File: src/rtl/macc_dot_sequencer.sv
// -----------------------------------------------------------------------------
// macc_dot_sequencer
//
// Sequences a pre-add/multiply/accumulate DSP macro through an N-tap dot
// product. Walks the operand RAM address from 0 to len, lines up the MACC
// load/zero-gating with the operand RAM read latency, waits out the macro
// latency and then captures the accumulated product, holding it under a
// valid/ready handshake.
//
// Ports
//   clk            clock, everything on the rising edge
//   rst_n          asynchronous active-low reset
//   start          job request, sampled only while idle
//   len            taps-1, captured with start
//   bias           accumulator seed, captured with start
//   abort          cancel the current job from any state
//   busy           a job is issuing, draining or waiting on the handshake
//   addr           operand RAM read address (0 outside the issue phase)
//   mac_ce         MACC clock enable
//   mac_load       MACC accumulator load, asserted on tap 0 only
//   mac_load_data  MACC load value (captured bias while busy)
//   mac_zero       forces the MACC multiplier input to zero
//   mac_product    MACC accumulator output
//   result         captured dot product, kept after the handshake
//   result_valid   result is valid
//   result_ready   consumer accepts result
// -----------------------------------------------------------------------------
module macc_dot_sequencer #(
  parameter int ADDR_W        = 6,
  parameter int MEM_LAT       = 1,
  parameter int LATENCY       = 4,
  parameter int WIDTH_PRODUCT = 48
) (
  input  logic                     clk,
  input  logic                     rst_n,
  input  logic                     start,
  input  logic [ADDR_W-1:0]        len,
  input  logic [WIDTH_PRODUCT-1:0] bias,
  input  logic                     abort,
  output logic                     busy,
  output logic [ADDR_W-1:0]        addr,
  output logic                     mac_ce,
  output logic                     mac_load,
  output logic [WIDTH_PRODUCT-1:0] mac_load_data,
  output logic                     mac_zero,
  input  logic [WIDTH_PRODUCT-1:0] mac_product,
  output logic [WIDTH_PRODUCT-1:0] result,
  output logic                     result_valid,
  input  logic                     result_ready
);

  // The drain phase covers the operand RAM latency plus the MACC latency, so
  // the last tap has both arrived and propagated to mac_product at capture.
  localparam int DRAIN_CYC = MEM_LAT + LATENCY;
  localparam int CW        = $clog2(DRAIN_CYC);

  typedef enum logic [1:0] {IDLE, ISSUE, DRAIN, DONE} state_t;

  state_t                   state_q, state_d;
  logic [ADDR_W-1:0]        len_q;
  logic [ADDR_W-1:0]        addr_q;
  logic [WIDTH_PRODUCT-1:0] bias_q;
  logic [CW-1:0]            drain_q;
  logic [MEM_LAT-1:0]       dl_valid_q;
  logic [MEM_LAT-1:0]       dl_first_q;
  logic [WIDTH_PRODUCT-1:0] result_q;

  logic last_tap;
  logic capture;

  assign last_tap = (state_q == ISSUE) && (addr_q == len_q);
  assign capture  = (state_q == DRAIN) && (drain_q == '0);

  // ---------------------------------------------------------------------------
  // FSM
  // ---------------------------------------------------------------------------
  always_ff @(posedge clk or negedge rst_n) begin
    // NOTE: all state updates use non-blocking assignments so every register
    // samples the pre-edge values of the others, independent of block order.
    if (!rst_n) state_q <= IDLE;
    else        state_q <= state_d;
  end

  always_comb begin
    // NOTE: every signal gets a default first so no path leaves it unassigned,
    // which would otherwise infer a latch.
    state_d = state_q;
    unique case (state_q)
      IDLE:    if (start)        state_d = ISSUE;
      ISSUE:   if (last_tap)     state_d = DRAIN;
      DRAIN:   if (capture)      state_d = DONE;
      DONE:    if (result_ready) state_d = IDLE;
      default:                   state_d = IDLE;
    endcase
    // Abort wins over everything, including a start in the same cycle.
    if (abort) state_d = IDLE;
  end

  // ---------------------------------------------------------------------------
  // Datapath: job registers, address counter, drain timer, tap delay line
  // ---------------------------------------------------------------------------
  always_ff @(posedge clk or negedge rst_n) begin
    if (!rst_n) begin
      len_q      <= '0;
      bias_q     <= '0;
      addr_q     <= '0;
      drain_q    <= '0;
      dl_valid_q <= '0;
      dl_first_q <= '0;
      result_q   <= '0;
    end else if (abort) begin
      // Job registers and the last result are kept; in-flight taps are dropped.
      addr_q     <= '0;
      drain_q    <= '0;
      dl_valid_q <= '0;
      dl_first_q <= '0;
    end else begin
      // The delay line mirrors the operand RAM latency, so its tail marks the
      // cycle each issued tap's operands are actually at the MACC inputs.
      for (int i = 1; i < MEM_LAT; i++) begin
        dl_valid_q[i] <= dl_valid_q[i-1];
        dl_first_q[i] <= dl_first_q[i-1];
      end
      dl_valid_q[0] <= (state_q == ISSUE);
      dl_first_q[0] <= (state_q == ISSUE) && (addr_q == '0);

      unique case (state_q)
        IDLE: begin
          if (start) begin
            len_q  <= len;
            bias_q <= bias;
            addr_q <= '0;
          end
        end
        ISSUE: begin
          // Stop at len rather than wrapping, so a full-depth job ends on
          // all-ones without an extra cycle.
          if (last_tap) begin
            addr_q  <= '0;
            drain_q <= CW'(DRAIN_CYC - 1);
          end else begin
            addr_q  <= addr_q + ADDR_W'(1);
          end
        end
        DRAIN: begin
          if (capture) result_q <= mac_product;
          else         drain_q  <= drain_q - CW'(1);
        end
        default: ;
      endcase
    end
  end

  // ---------------------------------------------------------------------------
  // Outputs
  // ---------------------------------------------------------------------------
  always_comb begin
    busy          = (state_q != IDLE);
    addr          = addr_q;
    mac_ce        = (state_q == ISSUE) || (state_q == DRAIN);
    mac_load      = mac_ce && dl_first_q[MEM_LAT-1];
    mac_zero      = mac_ce && !dl_valid_q[MEM_LAT-1];
    mac_load_data = busy ? bias_q : '0;
    result        = result_q;
    result_valid  = (state_q == DONE);
  end

endmodule

File: config.mk
export PLATFORM = asap7
export DESIGN_NAME = macc_dot_sequencer
export DESIGN_NICKNAME = d
export VERILOG_FILES = /design/src/rtl/macc_dot_sequencer.sv
export SDC_FILE = /design/constraint.sdc
export NUM_CORES = 1
export LEC_CHECK = 0
export BUFFER_PORTS_ARGS = -buffer_cell BUFx2_ASAP7_75t_R
export CAP_MARGIN = 20
export CELL_PAD_IN_SITES_DETAIL_PLACEMENT = 0
export CELL_PAD_IN_SITES_GLOBAL_PLACEMENT = 2
export CORE_ASPECT_RATIO = 0.9
export CORE_MARGIN = 1
export CORE_UTILIZATION = 35
export CORNER = WC
export DETAILED_ROUTE_END_ITERATION = 8
export HOLD_SLACK_MARGIN = 15.0
export PLACE_DENSITY = 0.86
export SETUP_SLACK_MARGIN = 20.0
export SYNTH_ARGS = -nofsm -noshare
export SYNTH_HDL_FRONTEND = slang
export SYNTH_SLANG_ARGS = --single-unit
File: constraint.sdc
# times in ps, capacitances in fF
create_clock -name clk -period 790 [get_ports clk]
set_input_delay 79 -clock clk [delete_from_list [all_inputs] [get_ports clk]]
set_output_delay 79 -clock clk [all_outputs]
set_load 5 [all_outputs]
**Word level (Yosys, flattened, before mapping)**

Index checks and enable logic that the tools add are counted.

- Register bits after elaboration: 115
- Input bits: 107
- Output and inout port bits: 107
- Word-level logic and storage cells: 55

- Add/subtract/negate cells: 2
- Equal/unequal tests: 9
- Muxes and demuxes: 17
- Bitwise operators: 1
- Reduce and logical (&&, ||, !) cells: 18

Operator list:

| operator | count |
|---|---|
| $mux 48 | 1 |
| $mux 6 | 3 |
| $ne 3x3->1 const B | 4 |
| $pmux 6 s2 | 1 |
| $mux 2 | 5 |
| $mux 3 | 3 |
| $reduce_and 3->1 | 3 |
| $pmux 2 s4 | 1 |
| $add 6x1->6 const B | 1 |
| $eq 6x6->1 | 1 |
| $logic_not 6->1 | 1 |
| $pmux 3 s2 | 1 |
| $reduce_bool 3->1 | 2 |
| $logic_and 1x1->1 | 5 |
| $eq 2x2->1 const B | 2 |
| $reduce_and 4->1 | 1 |
| $logic_not 3->1 | 1 |
| $ne 3x2->1 const B | 1 |
| $sub 3x1->3 const B | 1 |
| $eq 2x1->1 const B | 1 |
| $logic_not 2->1 | 1 |
| $mux 1 | 2 |
| $reduce_and 2->1 | 1 |
| $reduce_bool 2->1 | 1 |
| other kinds (3) | 3 |

**Longest topological paths before layout**

Gate-level depths: netlist of the first run.

- Word-level depth: 5
- Gate-level depth with buffers: 8
- Mapped depth without buffers: 5

**Worst setup path after synthesis of the first run**

OpenSTA, ideal clock, no wires.

- Path type: reg-to-reg
- From: reg addr_q[0], in the netlist addr[0]
- To: reg drain_q[1]
- Setup time: 10.9 ps
- Arrival time: 407.1 ps
- Required time: 779.1 ps
- Path slack: 372.0 ps
- Cell stages (with the launch flop): 7
- Buffers on the path: 1
- Cell sequence: DFFASRHQNx1 -> XOR2x2 -> AO221x1 -> OR3x1 -> OR3x1 -> AO32x1 -> BUFx3

- Cells in the longest elaborated chain, start to end: 4

Ends and longest elaborated chain:

| element | line | source |
|---|---|---|
| start, declared | 61 | `logic [ADDR_W-1:0] addr_q;` |
| start signal, assigned | 142 | `addr_q <= addr_q + ADDR_W'(1);` |
| $eq 6x6->1 | 71 | `assign last_tap = (state_q == ISSUE) && (addr_q == len_q);` |
| $logic_and 1x1->1 | 71 |  |
| $ne 3x3->1 (no line) | -- |  |
| $reduce_and 3->1 (no line) | -- |  |
| end signal, assigned | 140 | `drain_q <= CW'(DRAIN_CYC - 1);` |
| end signal, assigned | 147 | `else drain_q <= drain_q - CW'(1);` |
| end, declared | 63 | `logic [CW-1:0] drain_q;` |

No other way between the ends.
A chain may end at the register's enable or synchronous reset.

**Worst setup path after layout of the first run**

- From: reg state_q[0]
- To: out mac_load_data[18]

- Cells in the longest elaborated chain, start to end: 2

Ends and longest elaborated chain:

| element | line | source |
|---|---|---|
| start, declared | 59 | `state_t state_q, state_d;` |
| start signal, assigned | 81 | `else state_q <= state_d;` |
| $reduce_bool 2->1 | 158 | `busy = (state_q != IDLE);` |
| $mux 48 | 163 | `mac_load_data = busy ? bias_q : '0;` |
| end, declared | 44 | `output logic [WIDTH_PRODUCT-1:0] mac_load_data,` |

No other way between the ends.

==> metrics.md, run 1 <==
| Metric | Value |
|---|---|
| Status | completed |
| Io pins | 214 |
| Number of fill cells in the layout | 1157 |
| Inserted Clock Buffers | 17 |
| Static leakage | 1170 nW |
| Period utilisation layout | 83.6% |
| Post CTS Setup Buffer Count | 0 |
| Max cap viols | 0 |
| Register area share after synthesis | 55.3% |
| Rel. slew slack | 17.6% |
| Crit Path Max Fanout | 48 |
| Compound-Gate Fraction of Synth Area | 15.2% |
| Clock root buffer | BUFx4 |
| FP Rows | 52 |
| Worst hold path type | primary input to register |
| Main combinational cell family by area after synthesis | simple AND/OR/NAND/NOR gates |
| M4 wire length | 259 um |
| Share of post-route cells with drive strength above 1 | 45.1% |
| Yosys cell types | 32 |
| Largest net degree at the start of global routing | 74 |
| Final worst clock skew | 8.39 ps |
| Die H | 16.2 um |
| Period minus WS final | 661 ps |
| PD cells | 6960 nW/um2 |
| Final Hold Fails | 0 |
| Ys Warns | 1 |
| First DRT Iteration DRCs | 134 |
| M3 WL post-DR | 871 um |
| Syn Area/Cell | 0.148 um2 |
| TritonCTS Sinks | 115 |
| Tot GR Track Use | 8.29% |
| Vias | 6755 |
| Hold_ws | 20.9 ps |
| Adder-cell share of the synthesized area | 0% |
| Initial Util | 35.6% |
| Drt wl/cell | 1.68 um |
| First-pass GRT wire length | 3130 um |
| Worst Path Arrival | 582 ps |
| Worst-Skew Late Latency | 123 ps |
| DR pass1 iterations | 4 |
| Die width | 17.8 um |
| Max VDD drop | 2.39 mV |
| Predominant post-synthesis flop cell | DFFASRHQNx1 |
| Port bufs | 213 |
| Post-DP HPWL | 1370 um |
| CTS tree | done |
| Xor/xnor share of the synthesized area | 1.22% |
| DR vias/cell | 5.75 |
| Fin util | 54.3% |
| Startpoint Class | register |
| Simple-gate share of the synthesized area | 20.7% |
| Post-route ant nets | 0 |
| Clock Tree Buf Depth | 2 |
| Slew of the pin with the lowest slew margin | 264 ps |
| Drt total wl | 1970 um |
| Fmax | 1510 MHz |
| Syn-to-layout area delta | 52.5% |
| H-tree lvl count | 4 |
| Post-synthesis sequential element count | 115 |
| Setup crit start | state_q[0]$_DFFE_PN0P_ |
| Reg-to-Reg Start | state_q[0]$_DFFE_PN0P_ |
| Hold_sp | mac_product[3] |
| Vias in the first global route | 6367 |
| Pins Over Slew Limit | 0 |
| Ys async rst share | 100% |
| Ant diodes | 0 |
| CTS resizes | 0 |
| Post-Synthesis Cells | 533 |
| Grt total ovfl | 0 |
| Critical path class | register to output pin |
| Final setup violating endpoints | 0 |
| Worst-path clk slew | 20 ps |
| RSZ-0062 raised after global routing | no |
| Crit path required time | 711 ps |
| Hold_buf cts | 187 |
| Area of the die | 289 um2 |
| Critical Path End Type | output pin |
| Wl on M2 | 768 um |
| Fin nets | 1165 |
| Synthesized area | 78.8 um2 |
| DRC viols | 0 |
| GPL Wtd Cong | 0.542 |
| Setup TNS | 0 ps |
| CORE AREA | 221 um2 |
-- worst paths after layout --
kind	end	depth (start not counted)	slack [ps]
setup / recovery	mac_load_data[18]	5	129
hold / removal	result[3]$_DFFE_PN0P_	3	21
setup reg to reg	bias_q[9]$_DFFE_PN0P_	5	238
hold reg to reg	bias_q[18]$_DFFE_PN0P_	2	107
max in group asynchronous	result[22]$_DFFE_PN0P_	4	506
min in group asynchronous	result[27]$_DFFE_PN0P_	3	33
-- synth_stat cells, types with 2 or more instances --
cell / number / area, um2
AO21x2: 3 / 0.306
AND3x1: 7 / 0.612
BUFx3: 11 / 0.962
OR4x1: 2 / 0.204
OR3x1: 5 / 0.437
OA21x2: 4 / 0.408
AO221x1: 2 / 0.292
AO22x1: 2 / 0.262
AND2x2: 7 / 0.612
NOR2x1: 153 / 13.4
AOI21x1: 2 / 0.233
BUFx2: 15 / 1.09
AND4x1: 3 / 0.306
INVx1: 63 / 2.76
AO21x1: 109 / 9.54
XNOR2x2: 3 / 0.481
XOR2x2: 3 / 0.481
DFFASRHQNx1: 115 / 43.6
NAND2x1: 4 / 0.350
INVx2: 3 / 0.175
BUFx4f: 6 / 0.700
-- worst max-delay path: stages, from the launching register on --
cell         delay [ps]
DFFASRHQNx1         164
AND2x2               63
BUFx5                94
INVx1                40
AND2x2               40
BUFx2                41
-- state kept, by name, indices dropped and copies added (netlist names) --
name,count
dl_first_q,1
bias_q,48
result,48
addr,6
drain_q,3
state_q,2
dl_valid_q,1
len_q,6
-- layout make-up --
cell class | instances | area [um2] | share of cell area [%]
Clock buffer | 25 | 4.68 | 3.89
Clock inverter | 6 | 0.481 | 0.400
Inverter | 66 | 2.93 | 2.44
Multi-Input combinational cell | 318 | 29.2 | 24.3
Sequential cell | 115 | 43.6 | 36.3
Tap cell | 104 | 3.03 | 2.52
Tie cell | 115 | 5.03 | 4.18
Timing Repair Buffer | 425 | 31.2 | 26.0
-- cells in the final DEF (no fill, tap or decap), types with 2 or more instances in the layout --
| master | netlist | layout |
|---|---|---|
| INVx2 | 3 | 3 |
| AND3x1 | 7 | 7 |
| BUFx8 | 0 | 2 |
| AO221x1 | 2 | 2 |
| BUFx10 | 0 | 20 |
| AO21x2 | 3 | 3 |
| AO22x1 | 2 | 2 |
| NAND2x1 | 4 | 4 |
| INVx1 | 63 | 63 |
| AO21x1 | 109 | 109 |
| NOR2x1 | 153 | 153 |
| BUFx6f | 0 | 2 |
| TIEHIx1 | 1 | 115 |
| AND2x2 | 7 | 7 |
| AOI21x1 | 2 | 2 |
| INVx4 | 0 | 3 |
| DFFASRHQNx1 | 115 | 115 |
| OA21x2 | 4 | 4 |
| INVx3 | 0 | 3 |
| OR4x1 | 2 | 2 |
| BUFx5 | 0 | 2 |
| BUFx2 | 15 | 422 |
| AND4x1 | 3 | 3 |
| XOR2x2 | 3 | 3 |
| OR3x1 | 5 | 5 |
| XNOR2x2 | 3 | 3 |
-- logic make-up after synthesis --
| logic type | after synthesis |
|---|---|
| AND/OR/NAND/NOR | 184 |
| buffers and inverters | 99 |
| flip-flops | 115 |
| AO/OA/AOI/OAI | 128 |
| XOR/XNOR | 6 |
| other | 1 |
-- through the flow --
stage	instance area, um2	power, mW	instances	worst slack (ps)
after floorplan	83.8	0.574	647	372
after global routing	120	0.866	1174	110
after global placement	100	0.669	938	266
after detailed placement	100	0.672	938	261
after CTS	119	0.839	1156	132
final	120	0.837	1174	129
-- report_power, final --
| part | switching [mW] | internal [mW] | total (mW) |
|---|---|---|---|
| Combinational | 0.235 | 0.170 | 0.406 |
| Clock | 0.0556 | 0.0973 | 0.153 |
| Sequential | 0.0543 | 0.223 | 0.278 |
-- layer usage --
layer	global-route usage [%]	vias up	part of all wire [%]
M4	4.64	86	13
M3	14.7	465	44
M2	19.3	3593	39
M5	2.37	0	3.7
M1	-	2611	-
M6	0	0	0
M7	0	-	0
No activity file was read; power rests on OpenSTA's default activity.
==> run 2, diff against run 1 <==
--- a/config.mk
+++ b/config.mk
@@ -11,11 +11,11 @@
 export CELL_PAD_IN_SITES_GLOBAL_PLACEMENT = 2
 export CORE_ASPECT_RATIO = 0.9
 export CORE_MARGIN = 1
-export CORE_UTILIZATION = 35
+export CORE_UTILIZATION = 33
 export CORNER = WC
 export DETAILED_ROUTE_END_ITERATION = 8
 export HOLD_SLACK_MARGIN = 15.0
-export PLACE_DENSITY = 0.86
+export PLACE_DENSITY = 0.82
 export SETUP_SLACK_MARGIN = 20.0
 export SYNTH_ARGS = -nofsm -noshare
 export SYNTH_HDL_FRONTEND = slang
==> constraint.sdc (replaced) <==
# times in ps, capacitances in fF
create_clock -name clk -period 685 [get_ports clk]
set_input_delay 68.5 -clock clk [delete_from_list [all_inputs] [get_ports clk]]
set_output_delay 68.5 -clock clk [all_outputs]
set_load 5 [all_outputs]
==> metrics.md, run 2 (synthesis results as in run 1) <==
| Metric | Value |
|---|---|
| Largest net degree at the start of global routing | 97 (was 74) |
| Worst path bufs/invs | 2 (was 3) |
| Startpoint Class | register (unchanged) |
| Fmax | 1630 MHz |
| Slew of the pin with the lowest slew margin | 301 ps (was 264 ps) |
| Grt total ovfl | 0 (unchanged) |
| Fin util | 50.9% (was 54.3%) |
| Ant diodes | 0 (unchanged) |
| Dpl cell area | 100 um2 (about the same) |
| Max cap viols | 0 (unchanged) |
| Post-route ant nets | 0 (unchanged) |
| Inserted Clock Buffers | 17 (unchanged) |
| Period utilisation layout | 89.7% |
| Period minus WS final | 614 ps |
| Worst hold path type | primary input to asynchronous set/reset pin (was primary input to register) |
| Final Total Pwr | 0.965 mW (was 0.837 mW) |
| Share of post-route cells with drive strength above 1 | 45.3% (was 45.1%) |
| DR pass1 iterations | 4 (unchanged) |
| Final setup violating endpoints | 0 (unchanged) |
| Vias | 6647 (was 6755) |
| Critical Path, Cell by Cell | AND2x2 > BUFx3 > NOR2x1 > BUFx2 (was AND2x2 > BUFx5 > INVx1 > AND2x2 > BUFx2) |
| Clock Tree Buf Depth | 2 (unchanged) |
| RR Endpoint | result[16]$_DFFE_PN0P_ (was bias_q[9]$_DFFE_PN0P_) |
| Reg-to-Reg Start | state_q[1]$_DFFE_PN0P_ (was state_q[0]$_DFFE_PN0P_) |
| Status | completed (unchanged) |
| Tot GR Track Use | 7.82% (was 8.29%) |
| Setup ws final | 70.8 ps (was 129 ps) |
| Placed Instances | 942 (was 938) |
| DR vias/cell | 5.63 (was 5.75) |
| Setup crit start | state_q[1]$_DFFE_PN0P_ (was state_q[0]$_DFFE_PN0P_) |
| WP depth | 4 (was 5) |
| PD cells | 8000 nW/um2 (was 6960 nW/um2) |
| Static leakage | 1170 nW (about the same) |
| FP Rows | 54 (was 52) |
| Most common cell after layout, fill and taps aside | BUFx2 (unchanged) |
| Final Hold Fails | 0 (unchanged) |
| TritonCTS Sinks | 115 (unchanged) |
| Worst Path Arrival | 546 ps (was 582 ps) |
| Critical Path End Type | output pin (unchanged) |
| Post-Layout Cell Count | 1181 (was 1174) |
| Port bufs | 213 (unchanged) |
| Die width | 18.3 um (was 17.8 um) |
| Critical path class | register to output pin (unchanged) |
| Pins Over Slew Limit | 0 (unchanged) |
| Worst setup endpoint | mac_load_data[33] (was mac_load_data[18]) |
| Commonest cells after routing, fill and taps aside | 423 x BUFx2, 153 x NOR2x1, 115 x DFFASRHQNx1, 115 x TIEHIx1, 109 x AO21x1 (was 422 x BUFx2, 153 x NOR2x1, 115 x DFFASRHQNx1, 115 x TIEHIx1, 109 x AO21x1) |
| Hold_ws | 14.6 ps (was 20.9 ps) |
| GPL Wtd Cong | 0.541 (was 0.542) |
| Worst-path clk slew | 20 ps (about the same) |
| Final Cell Area | 121 um2 (was 120 um2) |
| Reg2Reg Setup Slack | 155 ps (was 238 ps) |
| Io pins | 214 (unchanged) |
| CTS tree | done (unchanged) |
| Syn-to-layout area delta | 53.0% (was 52.5%) |
| Initial Util | 33.3% (was 35.6%) |
| Area of the die | 305 um2 (was 289 um2) |
| Crit Path Max Fanout | 18 (was 48) |
| Die H | 16.7 um (was 16.2 um) |
| Critical path's top delay family | buffers and inverters (unchanged) |
| R2R depth | 6 (was 5) |
| Crit path required time | 617 ps (was 711 ps) |
| Post CTS Setup Buffer Count | 0 (unchanged) |
| Worst-Skew Late Latency | 122 ps (was 123 ps) |
| Post-DP HPWL | 1330 um (was 1370 um) |
| Critical path's slowest cell | DFFASRHQNx1 (unchanged) |
| H-tree lvl count | 4 (unchanged) |
| Vias in the first global route | 6186 (was 6367) |
| Clock root buffer | BUFx4 (unchanged) |
| Setup TNS | 0 ps (unchanged) |
| Drt wl/cell | 1.65 um (was 1.68 um) |
| Place WS | 178 ps (was 261 ps) |
| Rel. slew slack | 5.98% (was 17.6%) |
| Fin nets | 1168 (was 1165) |
| First-pass GRT wire length | 3100 um (was 3130 um) |
| Peak per-stage delay on the critical path | 137 ps (was 164 ps) |
| Final worst clock skew | 8.81 ps (was 8.39 ps) |
| DRC viols | 0 (unchanged) |
| RSZ-0062 raised after global routing | no (unchanged) |
| Max VDD drop | 3.94 mV (was 2.39 mV) |
| Drt total wl | 1950 um (was 1970 um) |
| First DRT Iteration DRCs | 146 (was 134) |
| CORE AREA | 237 um2 (was 221 um2) |
## run 2: per-layer routing
layer	track usage [%]	up-vias	wire length (um)
M1	-	2617	-
M2	19.2	3526	823
M3	13.3	415	818
M4	4.46	89	247
M5	1.94	0	65
M6	0	0	0
M7	0	-	0
## run 2: what timing repair did
action | in CTS | in global routing
hold buffers | 196 | 12
resized for setup | 0 | 0
endpoints found under the hold margin | 171 | 70
## run 2: cell type report
| type | instances | area, um2 |
|---|---|---|
| fill | 1314 | 116 |
| sequential | 115 | 43.6 |
| timing repair buffer | 428 | 31.5 |
| multi-input combinational | 318 | 29.2 |
| tie | 115 | 5.03 |
| clock buffer | 25 | 4.71 |
| tap | 108 | 3.15 |
| inverter | 66 | 2.93 |
| clock inverter | 6 | 0.467 |
## run 2: how the worst min path moves through the flow
| stage | cells after the start | endpoint | from | slack [ps] |
|---|---|---|---|---|
| final | 3 | result[37]$_DFFE_PN0P_ | rst_n | 15 |
| after global routing | 3 | result[37]$_DFFE_PN0P_ | rst_n | 14 |
| after CTS | 2 | result[16]$_DFFE_PN0P_ | mac_product[16] | -21 |
| after detailed placement | 2 | bias_q[37]$_DFFE_PN0P_ | bias[37] | 105 |
| after global placement | 2 | drain_q[2]$_DFFE_PN0P_ | abort | 105 |
| after floorplan | 0 | addr[0]$_DFFE_PN0P_ | rst_n | 40 |
## run 2: worst min-delay path: cells and delay by family
family	cells	cell delay, ps
buf+inv	3	104
## run 2: report_power, final
| part | leakage (nW) | internal, mW | switching, mW |
|---|---|---|---|
| Sequential | 266 | 0.257 | 0.0597 |
| Combinational | 806 | 0.197 | 0.272 |
| Clock | 103 | 0.113 | 0.0646 |
==> run 3, diff against run 2 <==
--- a/config.mk
+++ b/config.mk
@@ -5,13 +5,14 @@
 export SDC_FILE = /design/constraint.sdc
 export NUM_CORES = 1
 export LEC_CHECK = 0
+export ABC_AREA = 1
 export BUFFER_PORTS_ARGS = -buffer_cell BUFx2_ASAP7_75t_R
 export CAP_MARGIN = 20
 export CELL_PAD_IN_SITES_DETAIL_PLACEMENT = 0
 export CELL_PAD_IN_SITES_GLOBAL_PLACEMENT = 2
-export CORE_ASPECT_RATIO = 0.9
+export CORE_ASPECT_RATIO = 1.75
 export CORE_MARGIN = 1
-export CORE_UTILIZATION = 33
+export CORE_UTILIZATION = 34
 export CORNER = WC
 export DETAILED_ROUTE_END_ITERATION = 8
 export HOLD_SLACK_MARGIN = 15.0
==> metrics.md, run 3 <==
| Metric | Value |
|---|---|
| Commonest cells after routing, fill and taps aside | 429 x BUFx2, 115 x DFFASRHQNx1, 115 x TIEHIx1 (was 423 x BUFx2, 153 x NOR2x1, 115 x DFFASRHQNx1, 115 x TIEHIx1, 109 x AO21x1) |
| Clock power frac | 19.1% (was 18.4%) |
| Clock Tree Buf Depth | 2 (unchanged) |
| RR Endpoint | result[28]$_DFFE_PN0P_ (was result[16]$_DFFE_PN0P_) |
| Final setup violating endpoints | 0 (unchanged) |
| Status | completed (unchanged) |
| Post-DP HPWL | 1430 um (was 1330 um) |
| Startpoint Class | register (unchanged) |
| Fin nets | 1184 (was 1168) |
| Ys async rst share | 100% (unchanged) |
| Hold_ws | 25.4 ps (was 14.6 ps) |
| DR pass1 iterations | 4 (unchanged) |
| Final Total Pwr | 0.981 mW (was 0.965 mW) |
| Post-Synthesis Cells | 554 (was 533) |
| Worst setup endpoint | mac_load_data[14] (was mac_load_data[33]) |
| Slew of the pin with the lowest slew margin | 259 ps (was 301 ps) |
| Setup TNS | 0 ps (unchanged) |
| Final Hold Fails | 0 (unchanged) |
| CTS tree | done (unchanged) |
| GPL Wtd Cong | 0.534 (was 0.541) |
| Ys Warns | 1 (unchanged) |
| Vias | 6800 (was 6647) |
| Crit path required time | 617 ps (about the same) |
| Post-route ant nets | 0 (unchanged) |
| Inserted Clock Buffers | 17 (unchanged) |
| Port bufs | 213 (unchanged) |
| PD cells | 7820 nW/um2 (was 8000 nW/um2) |
| Static leakage | 1270 nW (was 1170 nW) |
| Synth top cells by count | 115 x DFFASRHQNx1, 108 x NOR2x1, 64 x AO21x1 (was 153 x NOR2x1, 115 x DFFASRHQNx1, 109 x AO21x1) |
| Yosys cell types | 32 (unchanged) |
| Fmax | 1610 MHz (was 1630 MHz) |
| FP Rows | 76 (was 54) |
| First DRT Iteration DRCs | 122 (was 146) |
| DRC viols | 0 (unchanged) |
| RSZ-0062 raised after global routing | no (unchanged) |
| Pins Over Slew Limit | 0 (unchanged) |
| First-pass GRT wire length | 3350 um (was 3100 um) |
| Place WS | 156 ps (was 178 ps) |
| Sw frac | 41.1% (about the same) |
| Synthesized area | 84.2 um2 (was 78.8 um2) |
| Post-synthesis sequential element count | 115 (unchanged) |
| Reg-to-Reg Start | state_q[0]$_DFFE_PN0P_ (was state_q[1]$_DFFE_PN0P_) |
| Die width | 13.9 um (was 18.3 um) |
| Final Cell Area | 126 um2 (was 121 um2) |
| TritonCTS Sinks | 115 (unchanged) |
| Drt total wl | 2080 um (was 1950 um) |
| Predominant post-synthesis flop cell | DFFASRHQNx1 (unchanged) |
| Period minus WS final | 620 ps (was 614 ps) |
| CORE AREA | 243 um2 (was 237 um2) |
| Fin util | 51.7% (was 50.9%) |
| Register area share after synthesis | 51.8% (was 55.3%) |
| Rel. slew slack | 18.9% (was 5.98%) |
| Grt total ovfl | 0 (unchanged) |
| H-tree lvl count | 4 (unchanged) |
| Yosys top cell area share | 51.8% (was 55.3%) |
| Max VDD drop | 2.29 mV (was 3.94 mV) |
| Largest net degree at the start of global routing | 69 (was 97) |
| Largest cells by area after synthesis | DFFASRHQNx1 52%, NOR2x1 11%, AO21x1 6.6% (was DFFASRHQNx1 55%, NOR2x1 17%, AO21x1 12%) |
| Share of post-route cells with drive strength above 1 | 49.0% (was 45.3%) |
| Comb power frac | 49.6% (was 48.7%) |
| Critical Path End Type | output pin (unchanged) |
| Post CTS Setup Buffer Count | 0 (unchanged) |
| Largest area contributor in the netlist | DFFASRHQNx1 (unchanged) |
| Setup ws final | 64.8 ps (was 70.8 ps) |
| Top-count cell post-synth | DFFASRHQNx1 (was NOR2x1) |
| Max cap viols | 0 (unchanged) |
| Setup crit start | state_q[1]$_DFFE_PN0P_ (unchanged) |
| Tot GR Track Use | 8.26% (was 7.82%) |
| Worst-path clk slew | 21 ps (was 20 ps) |
| Cell internal pwr | 0.577 mW (was 0.567 mW) |
| Crit Path Max Fanout | 43 (was 18) |
| Critical path class | register to output pin (unchanged) |
| Placed Instances | 1001 (was 942) |
| Worst Path Arrival | 552 ps (was 546 ps) |
| Reg2Reg Setup Slack | 164 ps (was 155 ps) |
| M3 WL post-DR | 1040 um (was 818 um) |
| Die H | 22.8 um (was 16.7 um) |
| DR vias/cell | 5.48 (was 5.63) |
| Worst-Skew Late Latency | 123 ps (was 122 ps) |
| Most common cell after layout, fill and taps aside | BUFx2 (unchanged) |
| Wl on M2 | 731 um (was 823 um) |
| Total net switching power | 0.403 mW (was 0.397 mW) |
| Clock root buffer | BUFx4 (unchanged) |
| Initial Util | 34.7% (was 33.3%) |
| Syn Area/Cell | 0.152 um2 (was 0.148 um2) |
| Final worst clock skew | 6.39 ps (was 8.81 ps) |
| Worst hold path type | primary input to register (was primary input to asynchronous set/reset pin) |
| Io pins | 214 (unchanged) |
| Area of the die | 317 um2 (was 305 um2) |
| M4 wire length | 224 um (was 247 um) |
| R2R depth | 6 (unchanged) |
| Vias in the first global route | 6806 (was 6186) |
| Drt wl/cell | 1.67 um (was 1.65 um) |
| Ant diodes | 0 (unchanged) |
| Period utilisation layout | 90.5% (was 89.7%) |
| Post-Layout Cell Count | 1241 (was 1181) |
| Seq pwr share | 31.3% (was 32.8%) |
| Syn-to-layout area delta | 49.0% (was 53.0%) |
| Dpl cell area | 105 um2 (was 100 um2) |
run 3: power by group through the flow:
stage / Sequential (mW) / Clock, mW / Combinational, mW
floorplan: 0.301 / 0 / 0.388
global placement: 0.310 / 0 / 0.472
detailed placement: 0.310 / 0 / 0.473
CTS: 0.308 / 0.191 / 0.490
global route: 0.313 / 0.196 / 0.511
finish: 0.307 / 0.187 / 0.487
run 3: final cells by class:
class,count,area [um2]
tie,115,5.03
sequential,115,43.6
fill,1322,117
clock buffer,31,5.48
timing repair buffer,429,31.5
multi-input combinational,332,32.4
tap,152,4.43
inverter,67,3.08
run 3: per-layer routing:
layer	vias to the layer above	part of all wire (%)	global-route usage (%)
M7	-	0	0
M6	0	0	0
M3	381	50	17.0
M5	0	4.2	3.31
M4	90	11	4.19
M2	3644	35	16.1
M1	2685	-	-
run 3: critical path: stages, from the launching register on:
cell	delay [ps]
DFFASRHQNx1	142
NAND2x2	36
INVx4	85
BUFx2	83
NOR2x1	24
BUFx2	45
run 3: how the worst min path moves through the flow:
stage / start / endpoint / slack [ps] / cells after the start
6_report: mac_product[38] / result[38]$_DFFE_PN0P_ / 25 / 4
5_1_grt: bias[21] / bias_q[21]$_DFFE_PN0P_ / 15 / 4
4_1_cts: mac_product[20] / result[20]$_DFFE_PN0P_ / 15 / 4
3_5_place_dp: addr[5]$_DFFE_PN0P_ / addr[5]$_DFFE_PN0P_ / 96 / 1
3_3_place_gp: addr[5]$_DFFE_PN0P_ / addr[5]$_DFFE_PN0P_ / 95 / 1
2_1_floorplan: rst_n / addr[0]$_DFFE_PN0P_ / 40 / 0
run 3: what timing repair did:
item / CTS / global route
endpoints found under the setup margin: 0 / 6
endpoints found under the hold margin: 184 / 20
hold buffers: 189 / 20
gates resized for setup: 0 / 1
run 3: cell families after synthesis:
group	count (synthesis)	share of synthesized area, %
flip-flops	115	51.8
AND/OR/NAND/NOR	195	21.5
other	1	0.0519
XOR/XNOR	15	2.86
AO/OA/AOI/OAI	122	14.2
buffers and inverters	106	9.71
